===== src/rtl/dct_pass_scheduler.sv =====
// Drives one shared 1D DCT core through 8 row passes, then 8 column passes via an 8x8 transpose buffer.
// One core op in flight at a time; per-op watchdog; column output is held until out_ready and stalls further issues.
module dct_pass_scheduler #(
    parameter int IN_WIDTH = 8,
    parameter int DW       = 20,
    parameter int TIMEOUT  = 64
) (
    input  logic                  clk,
    input  logic                  rst,
    input  logic                  in_valid,
    output logic                  in_ready,
    input  logic [8*IN_WIDTH-1:0] in_row,
    output logic                  core_load,
    output logic [8*DW-1:0]       core_x,
    output logic                  core_ready,
    input  logic                  core_valid,
    input  logic [8*DW-1:0]       core_y,
    output logic                  out_valid,
    input  logic                  out_ready,
    output logic [8*DW-1:0]       out_col,
    output logic [2:0]            out_idx,
    output logic                  out_last,
    output logic                  busy,
    output logic                  block_done,
    output logic [1:0]            err
);

    localparam int WDW = $clog2(TIMEOUT + 1);

    typedef enum logic [2:0] {
        ROW_IN,
        ROW_WAIT,
        COL_ISSUE,
        COL_WAIT,
        COL_OUT
    } state_t;

    state_t           state_q;
    logic [2:0]       row_q;
    logic [2:0]       col_q;
    logic [WDW-1:0]   wd_q;
    logic             core_load_q;
    logic [8*DW-1:0]  core_x_q;
    logic             out_valid_q;
    logic [8*DW-1:0]  out_col_q;
    logic [2:0]       out_idx_q;
    logic             out_last_q;
    logic             block_done_q;
    logic [1:0]       err_q;
    logic [DW-1:0]    tbuf_q [8][8];

    logic in_wait;
    logic wd_expired;

    assign in_wait    = (state_q == ROW_WAIT) || (state_q == COL_WAIT);
    assign wd_expired = (wd_q == WDW'(TIMEOUT - 1));

    assign in_ready   = (state_q == ROW_IN);
    assign core_ready = in_wait;
    assign busy       = !((state_q == ROW_IN) && (row_q == 3'd0));
    assign core_load  = core_load_q;
    assign core_x     = core_x_q;
    assign out_valid  = out_valid_q;
    assign out_col    = out_col_q;
    assign out_idx    = out_idx_q;
    assign out_last   = out_last_q;
    assign block_done = block_done_q;
    assign err        = err_q;

    // Row results land in buffer row r; columns are read back across rows.
    always_ff @(posedge clk) begin
        if (state_q == ROW_WAIT && core_valid) begin
            for (int i = 0; i < 8; i++) begin
                tbuf_q[row_q][i] <= core_y[i*DW +: DW];
            end
        end
    end

    always_ff @(posedge clk) begin
        if (rst) begin
            state_q      <= ROW_IN;
            row_q        <= 3'd0;
            col_q        <= 3'd0;
            wd_q         <= '0;
            core_load_q  <= 1'b0;
            core_x_q     <= '0;
            out_valid_q  <= 1'b0;
            out_col_q    <= '0;
            out_idx_q    <= 3'd0;
            out_last_q   <= 1'b0;
            block_done_q <= 1'b0;
            err_q        <= 2'b00;
        end else begin
            core_load_q  <= 1'b0;
            block_done_q <= 1'b0;
            if (core_valid && !in_wait) begin
                err_q[1] <= 1'b1;
            end
            case (state_q)
                ROW_IN: begin
                    if (in_valid) begin
                        for (int i = 0; i < 8; i++) begin
                            core_x_q[i*DW +: DW] <= DW'($signed(in_row[i*IN_WIDTH +: IN_WIDTH]));
                        end
                        core_load_q <= 1'b1;
                        wd_q        <= '0;
                        state_q     <= ROW_WAIT;
                    end
                end
                ROW_WAIT: begin
                    if (core_valid) begin
                        if (row_q == 3'd7) begin
                            col_q   <= 3'd0;
                            state_q <= COL_ISSUE;
                        end else begin
                            row_q   <= row_q + 3'd1;
                            state_q <= ROW_IN;
                        end
                    end else if (wd_expired) begin
                        err_q[0] <= 1'b1;
                        row_q    <= 3'd0;
                        col_q    <= 3'd0;
                        state_q  <= ROW_IN;
                    end else begin
                        wd_q <= wd_q + WDW'(1);
                    end
                end
                COL_ISSUE: begin
                    for (int i = 0; i < 8; i++) begin
                        core_x_q[i*DW +: DW] <= tbuf_q[i][col_q];
                    end
                    core_load_q <= 1'b1;
                    wd_q        <= '0;
                    state_q     <= COL_WAIT;
                end
                COL_WAIT: begin
                    if (core_valid) begin
                        out_col_q   <= core_y;
                        out_idx_q   <= col_q;
                        out_last_q  <= (col_q == 3'd7);
                        out_valid_q <= 1'b1;
                        state_q     <= COL_OUT;
                    end else if (wd_expired) begin
                        err_q[0]    <= 1'b1;
                        row_q       <= 3'd0;
                        col_q       <= 3'd0;
                        out_valid_q <= 1'b0;
                        state_q     <= ROW_IN;
                    end else begin
                        wd_q <= wd_q + WDW'(1);
                    end
                end
                COL_OUT: begin
                    if (out_ready) begin
                        out_valid_q <= 1'b0;
                        out_last_q  <= 1'b0;
                        if (col_q == 3'd7) begin
                            block_done_q <= 1'b1;
                            row_q        <= 3'd0;
                            col_q        <= 3'd0;
                            state_q      <= ROW_IN;
                        end else begin
                            col_q   <= col_q + 3'd1;
                            state_q <= COL_ISSUE;
                        end
                    end
                end
                default: begin
                    state_q <= ROW_IN;
                end
            endcase
        end
    end

endmodule


===== config.mk =====
export PLATFORM = asap7
export DESIGN_NAME = dct_pass_scheduler
export DESIGN_NICKNAME = d
export VERILOG_FILES = /design/src/rtl/dct_pass_scheduler.sv
export SDC_FILE = /design/constraint.sdc
export NUM_CORES = 2
export LEC_CHECK = 0
export BUFFER_PORTS_ARGS = -buffer_cell BUFx2_ASAP7_75t_R
export CORE_MARGIN = 1
export CORE_UTILIZATION = 62
export CORNER = BC
export CTS_BUF_LIST = BUFx2_ASAP7_75t_R
export CTS_CLUSTER_DIAMETER = 20
export DETAILED_ROUTE_END_ITERATION = 6
export GPL_TIMING_DRIVEN = 0
export HOLD_SLACK_MARGIN = 5.0
export PLACE_DENSITY = 0.84
export SYNTH_ARGS = -nofsm -noshare
export SYNTH_HDL_FRONTEND = slang
export SYNTH_SLANG_ARGS = --single-unit

===== constraint.sdc =====
# times in ps, capacitances in fF
create_clock -name clk -period 300 [get_ports clk]
set_input_delay 30 -clock clk [delete_from_list [all_inputs] [get_ports clk]]
set_output_delay 30 -clock clk [all_outputs]
set_load 3 [all_outputs]

# ---- After elaboration in Yosys (flattened, before gate mapping)
# Memory sizes are Yosys's and may differ from the RTL's.
# Cells that the tools add are included.
dict set report classes {
  muxes 63
  bitwise_logic 4
  n_reduce_logical 23
  n_lt_le_gt_ge 1
  eq_ne 17
  add_sub_neg 3
}
# operator n
set op_table {}
lappend op_table {{20-bit binary-select mux with 3-bit select} 8}
lappend op_table {{20-bit two-way mux} 16}
lappend op_table {{160-bit one-hot mux with 2 select lines} 1}
lappend op_table {{160-bit two-way mux} 1}
lappend op_table {{3-bit two-way mux} 17}
lappend op_table {{7-bit two-way mux} 3}
lappend op_table {{7-bit one-hot mux with 3 select lines} 1}
lappend op_table {{3-bit one-hot mux with 3 select lines} 2}
lappend op_table {{3-bit one-hot mux with 5 select lines} 1}
lappend op_table {{2-bit != test, second input constant} 7}
lappend op_table {{3-bit == test, second input constant} 3}
lappend op_table {{3-bit AND reduction} 3}
lappend op_table {{1-bit two-way mux} 8}
lappend op_table {{4-bit AND reduction} 2}
lappend op_table {{7-bit by 1-bit adder with 7-bit output, second input constant} 1}
lappend op_table {{7-bit by 6-bit == test with 1-bit output, second input constant} 1}
lappend op_table {{3-bit by 1-bit adder with 3-bit output, second input constant} 2}
lappend op_table {{3-bit by 2-bit == test with 1-bit output, second input constant} 2}
lappend op_table {{3-bit logical NOT} 2}
lappend op_table {{3-bit != test, second input constant} 2}
lappend op_table {{1-bit one-hot mux with 2 select lines} 3}
lappend op_table {{2-bit AND reduction} 3}
lappend op_table {{3-bit nonzero test} 2}
lappend op_table {{5-bit AND reduction} 1}
lappend op_table {{other kinds (12)} 19}
dict set report totals {
  elab_cells 125
  register_bits 345
  ramBits 1280
  mem_count 1
  in_bits 229
  output_inout_bits 332
}
# name depth width read_ports rd_ports_with_merged_regs write_ports line_no
set memory_table {}
lappend memory_table {tbuf_q 8 160 8 0 1 50} ;# logic [DW-1:0] tbuf_q [8][8];

# ---- Depth between registers and ports, before layout
dict set report depth {
  word_depth 5
  depth_mapped 10
  depth_no_buf 5
}

# ---- Worst setup path after synthesis
# No wires, ideal clock.
dict set report synth_timing {
  path_kind {flip-flop to flip-flop}
  start {register state_q[1]}
  end {memory tbuf_q[2][121] in the netlist's numbering}
  path_stages_with_launch 10
  required_time_ps 284.8
  period_less_slack_ps 215.6
  path_buffers 4
  slack_ps 84.4
  t_arrival_ps 200.4
  path_cell_list {DFFHQNx1 > BUFx3 > AND2x4 > AND3x1 > BUFx3 > AND4x1 > BUFx4f > BUFx2 > AND2x2 > AO21x1}
}
dict set report synth_via {
  elab_chain_len 4
}
# element line_no
set synth_lines {}
lappend synth_lines {{from (decl)} 38} ;# state_t state_q;
lappend synth_lines {{from (signal assigned)} 81} ;# state_q <= ROW_IN;
lappend synth_lines {{from (signal assigned)} 107} ;# state_q <= ROW_WAIT;
lappend synth_lines {{from (signal assigned)} 114} ;# state_q <= COL_ISSUE;
lappend synth_lines {{3-bit by 1-bit == test with 1-bit output} 72} ;# if (state_q == ROW_WAIT && core_valid) begin
lappend synth_lines {{1-bit logical AND} 72}
lappend synth_lines {{1-bit two-way mux} 72}
lappend synth_lines {{1-bit two-way mux (implied by the code)} 74} ;# tbuf_q[row_q][i] <= core_y[i*DW +: DW];
lappend synth_lines {{to (decl)} 50}
# Every way passes these cells.

# ---- Final worst setup path
dict set report layout_timing {
  start {register col_q[2]}
  end {register core_x_q[129], in the netlist core_x[129]}
}
dict set report layout_via {
  elab_chain_len 5
}
# element line_no
set layout_lines {}
lappend layout_lines {{from (decl)} 40} ;# logic [2:0] col_q;
lappend layout_lines {{from (signal assigned)} 163} ;# col_q <= col_q + 3'd1;
lappend layout_lines {{3-bit NOT with 4-bit output (implied by the code)} 130} ;# core_x_q[i*DW +: DW] <= tbuf_q[i][col_q];
lappend layout_lines {{20-bit binary-select mux with 3-bit select} 130}
lappend layout_lines {{20-bit two-way mux (implied by the code) (2 in series)} 130}
lappend layout_lines {{160-bit one-hot mux with 2 select lines} 99} ;# case (state_q)
lappend layout_lines {{to (signal, indexed assignment)} 103} ;# core_x_q[i*DW +: DW] <= DW'($signed(in_row[i*IN_WIDTH +: IN_WIDTH]));
lappend layout_lines {{to (signal, indexed assignment)} 130}
lappend layout_lines {{to (decl)} 43} ;# logic [8*DW-1:0] core_x_q;
# Every way passes these cells. The select of a mux whose other input is x is not followed.
# A chain may end at the register's enable or synchronous reset.

==> metrics <==
fin crit share=1.02; post-synthesis sequential area ratio=0.450; Tmin final=306 ps; Cell Area, Synth=1050 sq um; CTS tree=built; post-synthesis net count=8653; P_leak=870 nW; Worst R2R Path Depth=8; WP data required=425 ps; die area=1870 sq um; IO buf count=463; count of final hold-check violations=0; Cell Count, Final, Fillers Out=11.3k; crit end category=register; initial core utilization=0.623; Yosys cell types=31; estimated wirelength of the detail-placed design=28500 um; Die Height=43.2 um; Power Total=17.7 mW; Crit path arrival time=431 ps; gpl congestion=0.695; hold path cells=8; Num CTS Buffers=294; H-Tree Depth=5; fin worst setup slack=-6.34 ps; num rows=152; GRT Resource Usage Total=0.281; Area Overhead vs Synth=18.3%; final number of setup-violating endpoints=9; IO Pins=561; fill cell count=7883; worst skew pair latency=135 ps; mean area per synthesized cell=0.125 sq um; via/cell ratio=8.89; f_max=3.26 GHz; root buf cell=BUFx2; status=finished with violations; clock tree buffer depth=4; violated checks=setup timing; clock skew=13.9 ps; Worst VDD drop=0.00583 V; detailed-route DRC error count=0; Max-slew headroom=0.656; Placed Cells=9268; share of cells above drive strength 1=0.446; Worst-path clk slew=20 ps; WS Path Type=reg -> reg; post-synthesis cell count=8424; Core Area=1690 sq um; Pwr Density=14200 nW/um^2; first-pass GRT wire length=59700 um; Hold Path Class=in -> reg; global route total overflow=0; nets=11.0k; Antenna Cells=0; WL per Instance=4.05 um; via count=100k; Max Cap Viol=0; Synthesis Warnings=1; Slew @ Worst Pin=110 ps; Slew Limit Fails=0; Worst setup SP type=register; Total Wirelength=45800 um; Yosys reg bits=1625; DRT antenna net count=0; chip width=43.2 um; Worst Path Max Fanout=10; DRT Pass-1 Iters=6; Clock Sinks=1625; Iter 0 DRT Violations=2917; largest net degree at the start of global routing=17; vias in the first global route=84.2k
-- final timing paths --
kind	start	endpoint	slack, ps
max	col_q[2]$_SDFFE_PP0P_	core_x[129]$_SDFFE_PP0P_	-6
min	core_y[4]	tbuf_q[0][144]$_DFFE_PP_	10
max reg2reg	col_q[2]$_SDFFE_PP0P_	core_x[129]$_SDFFE_PP0P_	-6
min reg2reg	wd_q[3]$_SDFFE_PP0P_	wd_q[3]$_SDFFE_PP0P_	39
-- report_power, final --
part	internal [mW]	switching [mW]
combinational	1.70	1.54
clock	1.71	3.09
sequential	9.27	0.414
total	12.7	5.04
-- through the flow --
| step | hold WS (ps) | TNS, ps | worst slack [ps] | cell area, sq um | util |
|---|---|---|---|---|---|
| final | 10.0 | -33.3 | -6.34 | 1250 | 0.738 |
| after global routing | 4.99 | -0.424 | -0.424 | 1250 | 0.738 |
| after CTS | 5.03 | 0 | 0.946 | 1240 | 0.734 |
| after detailed placement | 37.0 | 0 | 6.19 | 1100 | 0.650 |
| after global placement | 35.8 | 0 | 7.59 | 1100 | 0.650 |
| after floorplan | 33.6 | 0 | 84.4 | 1050 | - |
-- cell usage in the layout (no fill, tap or decap), types with 2 or more instances in the layout --
cell type,synthesis,layout
OR4x1,10,10
OA211x2,830,830
BUFx4f,2,3
AOI221x1,3,3
INVx2,3,24
AO32x1,21,21
AND3x1,128,127
NOR2x1,765,765
DFFHQNx1,1625,1625
BUFx3,89,94
OAI21x1,116,116
AND4x1,4,4
INVx1,874,874
OR3x1,212,212
BUFx6f,3,5
AND2x2,575,575
BUFx2,688,3152
AOI21x1,7,7
BUFx12f,9,9
OA21x2,153,153
NAND2x2,0,2
NAND2x1,530,528
OR2x2,11,11
AO21x1,1758,1758
-- state kept, by name (all words and copies together), names as in the netlist --
name,flops
core_x,160
tbuf_q,1280
core_load,1
out_col,160
block_done,1
out_idx,3
out_valid,1
out_last,1
row_q,3
col_q,3
state_q,3
wd_q,7
err,2
-- synthesized netlist by cell type --
cell type | count | area share
AND2x2 | 575 | 0.048
AND2x4 | 1 | 0.00014
AND3x1 | 128 | 0.011
AND4x1 | 4 | 0.00039
AND5x1 | 1 | 0.00011
AO211x2 | 1 | 0.00022
AO21x1 | 1758 | 0.15
AO221x1 | 1 | 0.00014
AO22x1 | 1 | 0.00012
AO31x2 | 1 | 0.00022
AO32x1 | 21 | 0.0023
AOI21x1 | 7 | 0.00077
AOI221x1 | 3 | 0.00058
BUFx12f | 9 | 0.0022
BUFx2 | 688 | 0.048
BUFx3 | 89 | 0.0074
BUFx4f | 2 | 0.00022
BUFx6f | 3 | 0.00042
DFFHQNx1 | 1625 | 0.45
INVx1 | 874 | 0.036
INVx2 | 3 | 0.00017
NAND2x1 | 530 | 0.044
NOR2x1 | 765 | 0.063
OA211x2 | 830 | 0.092
OA21x2 | 153 | 0.015
OA31x2 | 1 | 0.00021
OAI21x1 | 116 | 0.013
OR2x2 | 11 | 0.00091
OR3x1 | 212 | 0.018
OR4x1 | 10 | 0.00097
XNOR2x2 | 1 | 0.00015
-- kinds of logic after synthesis --
group,synth area share
XOR/XNOR,0.000152
AND/OR/NAND/NOR,0.186
AO/OA/AOI/OAI,0.270
buffers and inverters,0.0943
flip-flops,0.450
-- worst max-delay path: stages (launching register included) --
cell and delay [ps]:
DFFHQNx1 38, BUFx2 27, BUFx2 43, BUFx3 39
BUFx2 33, OA211x2 34, OA21x2 20, AO21x1 15
BUFx2 13
-- layout make-up --
cell class                      count  area (sq um)  share of cell area
Tap cell                          381          11.1             0.00891
Sequential cell                  1625           474               0.380
Timing Repair Buffer             2085           152               0.122
Clock buffer                      388          28.3              0.0227
Clock inverter                     22          1.30             0.00104
Inverter                          877          38.4              0.0308
Buffer                            790          61.1              0.0490
Multi-Input combinational cell   5131           481               0.386
-- layer usage --
metal | up-vias | GRT usage | wire length (um)
M7 | - | 0.0129 | 283
M2 | 49900 | 0.504 | 10100
M1 | 32600 | - | -
M4 | 3639 | 0.213 | 11100
M3 | 13600 | 0.511 | 19000
M6 | 79 | 0.0227 | 785
M5 | 588 | 0.156 | 4490
-- timing repair --
item | 4_1_cts | 5_1_grt
hold buffers | 1557 | 63
setup buffers | 1 | 1
endpoints found under the setup margin | 2 | 17
resized for setup | 4 | 11
hold endpoints to repair | 1625 | 131
(Power assumes the default switching activity.)
